$ cat src/rtl/butterfly2_param.sv
// Pipelined radix-2 DIT butterfly with twiddle multiply on the B leg.
// It generates its own twiddle ROM address and applies optional /2 scaling, rounding and saturation.
module butterfly2_param #(
   parameter int   DW    = 16,
   parameter int   TW    = 16,
   parameter int   LOG2N = 10,
   parameter logic SCALE = 1'b1,
   parameter int   SW    = 4
) (
   input  logic                 clk,
   input  logic                 rst,
   input  logic                 ce,
   input  logic                 sop,
   input  logic [SW-1:0]        stage,
   input  logic                 scale_en,
   input  logic                 in_valid,
   input  logic signed [DW-1:0] dina_r,
   input  logic signed [DW-1:0] dina_i,
   input  logic signed [DW-1:0] dinb_r,
   input  logic signed [DW-1:0] dinb_i,
   output logic [LOG2N-2:0]     rom_ad,
   input  logic [2*TW-1:0]      rom_out,
   output logic                 out_valid,
   output logic signed [DW-1:0] douta_r,
   output logic signed [DW-1:0] douta_i,
   output logic signed [DW-1:0] doutb_r,
   output logic signed [DW-1:0] doutb_i,
   output logic                 ovf
);

   // Handshake: a pair is accepted on every ce edge with in_valid=1 (no backpressure);
   // out_valid=1 marks a fresh result registered on a ce edge exactly 4 ce-cycles later.
   localparam int AW = LOG2N - 1;
   localparam int PW = DW + TW;
   localparam logic signed [PW:0]   RND  = (PW+1)'(1) << (TW-2);
   localparam logic signed [DW+1:0] ONE  = (DW+2)'(1);
   localparam logic signed [DW+1:0] MAXV = {3'b000, {(DW-1){1'b1}}};
   localparam logic signed [DW+1:0] MINV = {3'b111, {(DW-1){1'b0}}};

   function automatic logic [AW-1:0] twiddle_addr(input logic [AW-1:0] jj, input logic [SW-1:0] s);
      logic [AW-1:0] mask;
      int            sh;
      sh   = (int'(s) > AW) ? 0 : AW - int'(s);
      mask = ~({AW{1'b1}} << s);
      return (jj & mask) << sh;
   endfunction

   // Returns {saturated, value}.
   function automatic logic [DW:0] sat_scale(input logic signed [DW+1:0] x, input logic sc);
      logic signed [DW+1:0] y;
      y = sc ? ((x + ONE) >>> 1) : x;
      if (y > MAXV)      return {1'b1, MAXV[DW-1:0]};
      else if (y < MINV) return {1'b1, MINV[DW-1:0]};
      return {1'b0, y[DW-1:0]};
   endfunction

   logic [AW-1:0] j, j_eff;
   logic [SW-1:0] stage_q, s_eff;
   logic          scale_q, sc_eff;

   assign j_eff  = sop ? '0 : j;
   assign s_eff  = sop ? stage : stage_q;
   assign sc_eff = sop ? scale_en : scale_q;

   always_ff @(posedge clk or negedge rst) begin
      if (!rst) begin
         j       <= '0;
         stage_q <= '0;
         scale_q <= SCALE;
         rom_ad  <= '0;
      end else if (ce) begin
         if (sop) begin
            stage_q <= stage;
            scale_q <= scale_en;
         end
         if (in_valid) begin
            j      <= j_eff + 1'b1;
            rom_ad <= twiddle_addr(j_eff, s_eff);
         end else if (sop) begin
            j <= '0;
         end
      end
   end

   logic                 v1, v2, v3, sc1, sc2, sc3;
   logic signed [DW-1:0] a1_r, a1_i, b1_r, b1_i;
   logic signed [DW-1:0] a2_r, a2_i, b2_r, b2_i;
   logic signed [DW-1:0] a3_r, a3_i;
   logic signed [PW-1:0] p_rr, p_ii, p_ri, p_ir;
   logic signed [TW-1:0] w_r, w_i;

   assign w_r = rom_out[2*TW-1:TW];
   assign w_i = rom_out[TW-1:0];

   // Stage 2 only waits for the registered ROM read; products are formed once rom_out is valid.
   always_ff @(posedge clk or negedge rst) begin
      if (!rst) begin
         v1 <= 1'b0; v2 <= 1'b0; v3 <= 1'b0;
         sc1 <= 1'b0; sc2 <= 1'b0; sc3 <= 1'b0;
         a1_r <= '0; a1_i <= '0; b1_r <= '0; b1_i <= '0;
         a2_r <= '0; a2_i <= '0; b2_r <= '0; b2_i <= '0;
         a3_r <= '0; a3_i <= '0;
         p_rr <= '0; p_ii <= '0; p_ri <= '0; p_ir <= '0;
      end else if (ce) begin
         v1   <= in_valid;
         sc1  <= sc_eff;
         a1_r <= dina_r;
         a1_i <= dina_i;
         b1_r <= dinb_r;
         b1_i <= dinb_i;
         v2   <= v1;
         sc2  <= sc1;
         a2_r <= a1_r;
         a2_i <= a1_i;
         b2_r <= b1_r;
         b2_i <= b1_i;
         v3   <= v2;
         sc3  <= sc2;
         a3_r <= a2_r;
         a3_i <= a2_i;
         p_rr <= PW'(b2_r) * PW'(w_r);
         p_ii <= PW'(b2_i) * PW'(w_i);
         p_ri <= PW'(b2_r) * PW'(w_i);
         p_ir <= PW'(b2_i) * PW'(w_r);
      end
   end

   logic signed [PW:0]   tr_full, ti_full;
   logic signed [DW:0]   t_r, t_i;
   logic signed [DW+1:0] sum_r, sum_i, dif_r, dif_i;
   logic [DW:0]          qa_r, qa_i, qb_r, qb_i;
   logic                 any_sat;
   logic                 unused_bits;

   // Selecting bits [TW-1+DW : TW-1] is the arithmetic shift by TW-1 kept to DW+1 bits.
   always_comb begin
      tr_full = (PW+1)'(p_rr) - (PW+1)'(p_ii) + RND;
      ti_full = (PW+1)'(p_ri) + (PW+1)'(p_ir) + RND;
      t_r     = tr_full[TW-1 +: DW+1];
      t_i     = ti_full[TW-1 +: DW+1];
      sum_r   = (DW+2)'(a3_r) + (DW+2)'(t_r);
      sum_i   = (DW+2)'(a3_i) + (DW+2)'(t_i);
      dif_r   = (DW+2)'(a3_r) - (DW+2)'(t_r);
      dif_i   = (DW+2)'(a3_i) - (DW+2)'(t_i);
      qa_r    = sat_scale(sum_r, sc3);
      qa_i    = sat_scale(sum_i, sc3);
      qb_r    = sat_scale(dif_r, sc3);
      qb_i    = sat_scale(dif_i, sc3);
      any_sat = qa_r[DW] | qa_i[DW] | qb_r[DW] | qb_i[DW];
   end

   assign unused_bits = ^{tr_full[PW], tr_full[TW-2:0], ti_full[PW], ti_full[TW-2:0]};

   always_ff @(posedge clk or negedge rst) begin
      if (!rst) begin
         out_valid <= 1'b0;
         douta_r   <= '0;
         douta_i   <= '0;
         doutb_r   <= '0;
         doutb_i   <= '0;
         ovf       <= 1'b0;
      end else if (ce) begin
         out_valid <= v3;
         if (v3) begin
            douta_r <= qa_r[DW-1:0];
            douta_i <= qa_i[DW-1:0];
            doutb_r <= qb_r[DW-1:0];
            doutb_i <= qb_i[DW-1:0];
         end
         if (sop)                ovf <= v3 & any_sat;
         else if (v3 && any_sat) ovf <= 1'b1;
      end
   end

endmodule

$ cat config.mk
export PLATFORM = ihp-sg13g2
export DESIGN_NAME = butterfly2_param
export DESIGN_NICKNAME = d
export VERILOG_FILES = /design/src/rtl/butterfly2_param.sv
export SDC_FILE = /design/constraint.sdc
export NUM_CORES = 2
export LEC_CHECK = 0
export BUFFER_PORTS_ARGS = -buffer_cell sg13g2_buf_2
export CAP_MARGIN = 20
export CORE_MARGIN = 20
export CORE_UTILIZATION = 60
export CTS_BUF_LIST = sg13g2_buf_2 sg13g2_buf_4 sg13g2_buf_8
export DETAILED_ROUTE_END_ITERATION = 7
export PLACE_DENSITY_LB_ADDON = 0.25
export SYNTH_ARGS = -nofsm -noshare
export SYNTH_HDL_FRONTEND = slang
export SYNTH_SLANG_ARGS = --single-unit
export TNS_END_PERCENT = 100
$ cat constraint.sdc
create_clock -name clk -period 5.3 [get_ports clk]
set_clock_uncertainty 0.1 [all_clocks]
set_input_delay 0.265 -clock clk [delete_from_list [all_inputs] [get_ports clk]]
set_output_delay 0.265 -clock clk [all_outputs]
set_load 0.02 [all_outputs]
Word-level counts from Yosys, hierarchy flattened
Index checks and enable logic that the tools add are counted.

Output and inout bits: 75. Flip-flop bits (word level): 383. Input bits: 106. Logic and storage cells: 101.

Multipliers: 4. $lt $le $gt $ge: 9. Shift-type cells: 2. Mux-type cells: 31. $add $sub $neg: 14. Bitwise gates (word level): 6. Reductions and logical operators: 5.

Operators by type and width (count): 17-bit two-way mux (12); 16-bit by 16-bit multiplier with 32-bit output (4); 18-bit by 2-bit adder with 18-bit output (second input constant) (4); 18-bit by 16-bit > comparator with 1-bit output (second input constant) (4); 18-bit by 16-bit less-than comparator with 1-bit output (second input constant) (4); 18-bit two-way mux (4); 32-bit by 16-bit adder with 32-bit output (second input constant) (2); 16-bit by 17-bit adder with 18-bit output (2); 16-bit by 17-bit subtractor with 18-bit output (2); 32-bit adder (1); 32-bit two-way mux (1); 9-bit by 32-bit << shifter with 9-bit output (1); 32-bit subtractor (1); 9-bit two-way mux (2); 1-bit two-way mux (11); 9-bit by 1-bit adder with 9-bit output (second input constant) (1); 9-bit bitwise AND (1); 9-bit inverter (1); 9-bit by 4-bit << shifter with 9-bit output (first input constant) (1); 2-bit AND reduction (3); 4-bit by 4-bit subtractor with 5-bit output (first input constant) (1); 4-bit > comparator (second input constant) (1); 4-bit two-way mux (1); 1-bit OR (3); 3 further kinds (3).

Depth between registers and ports, before layout
Depth in word-level cells: 15. Gate-level depth with buffers: 44.

Least setup slack after synthesis
OpenSTA, ideal clock, no wires.

Path kind: input-to-reg. Start: input port rom_out[2]. End: register p_ri[30]. Path slack: 836 ps. Cell stages on the path: 40. Data arrival time: 4236 ps. Data required time: 5072 ps. Setup time: 128 ps. Cells stage by stage: buf_2 > buf_8 > buf_8 > buf_8 > buf_8 > nand4_1 > a21oi_1 > xor2_1 > xor2_1 > xnor2_1 > nor2b_1 > o21ai_1 > nand2_1 > a21o_1 > a221oi_1 > a21o_1 > or2_1 > a21oi_1 > [... 4 more ...] > buf_2 > nand3_1 > a21o_1 > o21ai_1 > and2_1 > o21ai_1 > buf_2 > a21oi_1 > o21ai_1 > a221oi_1 > buf_2 > a21o_1 > o21ai_1 > or2_1 > buf_2 > nand2_1 > xnor2_1 > a21oi_1.

Word-level cells in the longest chain between the ends: 1.

Ends and longest elaborated chain: start, declared (RTL line 22) `input logic [2*TW-1:0] rom_out,`; 16-bit by 16-bit multiplier with 32-bit output (RTL line 123) `p_ri <= PW'(b2_r) * PW'(w_i);`; end signal, assigned (RTL line 123); end, declared (RTL line 89) `logic signed [PW-1:0] p_rr, p_ii, p_ri, p_ir;`.

Every way passes these cells. A chain may end at the register's enable or synchronous reset.

Worst setup path in the final report
Start: register b2_i[2]. End: register p_ii[31].

Word-level cells in the longest chain between the ends: 1.

Ends and longest elaborated chain: start, declared (RTL line 87) `logic signed [DW-1:0] a2_r, a2_i, b2_r, b2_i;`; start signal, assigned (RTL line 116) `b2_i <= b1_i;`; 16-bit by 16-bit multiplier with 32-bit output (RTL line 122) `p_ii <= PW'(b2_i) * PW'(w_i);`; end signal, assigned (RTL line 122); end, declared (RTL line 89).

Every way passes these cells.

==> qor_table.md <==
| Parameter | Reported |
|---|---|
| Status | finished clean |
| Final antenna-violating net count | 0 |
| Vertical die dimension | 516 um |
| Mapped Avg Cell Area | 11.3 sq um |
| Flip-flop and latch count after synthesis | 383 |
| Setup TNS | 0 ns |
| Tap cell count | 0 |
| Nature of the critical path endpoint | flop |
| Most used standard cells in the synthesized netlist | 1976 x sg13g2_nand2_1, 1852 x sg13g2_xnor2_1, 1280 x sg13g2_o21ai_1, 905 x sg13g2_nor2_1, 873 x sg13g2_buf_1 |
| Final worst path period need | 5.08 ns |
| Vias in the first global route | 70200 |
| Critical path launch point type | flop |
| Via-per-instance ratio | 6.41 |
| Area share of the largest cell type after synthesis | 19.8% |
| Slowest cell on the critical path | sg13g2_a221oi_1 |
| Max_slew headroom | 78.6% |
| Final setup vio count | 0 |
| Number of nets in the layout | 12200 |
| Length of routed Metal4 wiring | 26.7 mm |
| Count of unique library cells instantiated by Yosys | 39 |
| Maximum clock frequency | 197 MHz |
| Core area | 225000 sq um |
| Most common cell in the synthesized netlist | sg13g2_nand2_1 |
| Clock edge transition at the registers on the reported setup and hold paths | 0.04 ns |
| Number of clock buffers inserted by TritonCTS | 59 |
| Maximum count of clock buffers along a single path | 3 |
| Most used flip-flop cell after synthesis | sg13g2_dfrbpq_1 |
| Footprint of the multi-input gates | 102000 sq um |
| Count of synthesis-stage warnings from yosys | 1 |
| Arrival time of the worst setup path | 5.23 ns |
| Cells after Synth | 12000 |
| Count of maximum capacitance violations | 0 |
| Startpoint-to-endpoint class of the critical path | reg2reg |
| Cell types occupying the most area after synthesis | sg13g2_xnor2_1 20%, sg13g2_dfrbpq_1 14%, sg13g2_nand2_1 11% |
| Worst stage delay on the critical path | 0.26 ns |
| Metal3 routed WL | 129 mm |
| Die Wd | 516 um |
| IO buf count | 180 |
| Number of max-fanout violations in the final report | 0 |
| Core Rows | 125 |
| WP data required | 5.45 ns |
| First-pass GRT wire length | 464 mm |
| Worst Tran Pin Value | 0.536 ns |
| DRC | 0 |
| Top cell by count, worst path | sg13g2_o21ai_1 |
| Layout Area Growth over Synthesis | 0.324% |
| Total Die Area | 266000 sq um |
| GRT Overall Usage | 14.2% |
| Share of cells above drive strength 1 | 4.00% |
| DR top layer | Metal5 |
| Crit share post-route | 95.9% |
| Summed instance area of the synthesized netlist | 136000 sq um |
| Kind of cell adding the most delay to the critical path | compound AO/OA/AOI/OAI gates |
| Wl on Metal2 | 148 mm |
| Final slew viol count | 0 |
| Maximum fanout count along the critical path | 8 |
| Final-report hold violation count | 0 |
| Combined buffer and inverter count along the critical path | 4 |
| Cell type with the largest total area after synthesis | sg13g2_xnor2_1 |
| Initial antenna violation count | 6 |
| Syn nets | 12100 |
| Worst-Skew Late Latency | 0.37 ns |
| Number of inserted filler cells in the final layout | 12800 |
| Maximum number of pins on one net before global-route repair | 9 |
| Overflow left after global routing | 0 |
| CTS Root Buffer Type | sg13g2_buf_8 |
| Estimated wirelength of the detail-placed design | 259 mm |
| Htree depth | 3 |
| Starting utilization of the core area | 60.4% |
| Global placement routability congestion | 0.527 |
| Final wirelength | 306 mm |
| DR pass1 iterations | 5 |
| Sequential cell area | 18800 sq um |
| Top Ports | 181 |
| Clock tree from TritonCTS | done |
| Initial DRC count | 5731 |
| Wire length per cell after detailed routing | 25.3 um |
| Class of the tightest hold or removal check | reg2reg |
| Number of sinks driven by the clock tree | 383 |
| Vias post-DR | 77400 |
| Sequential area share after synthesis | 13.8% |
## sequential cells by signal, indices dropped and copies added, names as in the netlist, 4 cells and up
| signal | cells |
|---|---|
| a3_r | 16 |
| a1_r | 16 |
| doutb_i | 16 |
| a2_r | 16 |
| douta_i | 16 |
| rom_ad | 9 |
| a3_i | 16 |
| p_ii | 32 |
| b1_i | 16 |
| p_ri | 32 |
| douta_r | 16 |
| doutb_r | 16 |
| b2_r | 16 |
| p_rr | 32 |
| b1_r | 16 |
| p_ir | 32 |
| b2_i | 16 |
| stage_q | 4 |
| a1_i | 16 |
| j | 9 |
| a2_i | 16 |
## routing by layer
layer,global-route usage [%],vias to the layer above
Metal5,0.0952,-
Metal4,1.08,91
Metal3,22.0,3551
Metal2,35.1,34700
Metal1,-,39000
## kinds of logic (layout without fill, tap and decap cells)
logic type,Yosys count,in the layout,synth area share (%)
DFF,383,383,13.8
buffers and inverters,1719,1818,11.0
AOI/OAI and AO/OA,2614,2614,18.7
and+or+nand+nor,4596,4596,27.5
muxes,246,246,3.29
xor gates and xnor gates,2406,2406,25.7
other,0,7,0
## worst min-delay path, stage by stage, from the launching register on
cell	delay [ns]
sg13g2_dfrbpq_1	0.18
sg13g2_nand2_1	0.04
sg13g2_o21ai_1	0.04
## cells in the final DEF, fill, tap and decap left out, drive strengths merged, types with 212 or more instances in the layout
cell       n
mux2     246
xnor2   1852
nor2     910
nand2   1984
or2      269
inv      385
and2     325
a21o     212
a21oi    833
buf     1363
nand2b   300
dfrbpq   383
o21ai   1280
xor2     554
## final timing paths
path,cells past startpoint,slack [ns],start,end
max in group asynchronous,5,3.56,rst,b2_i[14]
max,34,0.22,b2_i[2],p_ii[31]
min,2,0.18,douta_i[9],douta_i[9]
min in group asynchronous,1,0.24,rst,b2_r[10]
max reg2reg,34,0.22,b2_i[2],p_ii[31]
min reg2reg,2,0.18,douta_i[9],douta_i[9]
## what timing repair did
item,in CTS,in global routing
setup endpoints to repair,0,82
hold buffers,70,0
setup buffers,0,144
hold endpoints to repair,71,0
resized for setup,0,88
## layout make-up
| class | count | share of cell area, % |
|---|---|---|
| Antenna cell | 7 | 0.0280 |
| Clock buffer | 65 | 1.13 |
| Clock inverter | 6 | 0.0373 |
| Inverter | 379 | 1.52 |
| Multi-Input combinational cell | 9862 | 75.0 |
| Sequential cell | 383 | 13.8 |
| Timing Repair Buffer | 1368 | 8.44 |
## through the flow
| stage | instances | utilization, % | setup slack [ns] | hold WS (ns) | cell area (sq um) |
|---|---|---|---|---|---|
| 2_1_floorplan | 12000 | - | 0.836 | 0.163 | 136000 |
| 3_3_place_gp | 11800 | 58.8 | 0.160 | 0.171 | 132000 |
| 3_5_place_dp | 11800 | 58.8 | 0.0340 | 0.175 | 132000 |
| 4_1_cts | 11900 | 60.0 | 0.0258 | 0.0771 | 135000 |
| 5_1_grt | 12100 | 60.6 | -0.0910 | 0.0251 | 136000 |
| 6_report | 12100 | 60.6 | 0.218 | 0.182 | 136000 |
Power is left out: the tool's default activity adds up to more than one toggle a clock period on the data nets, which glitch-free logic cannot reach.
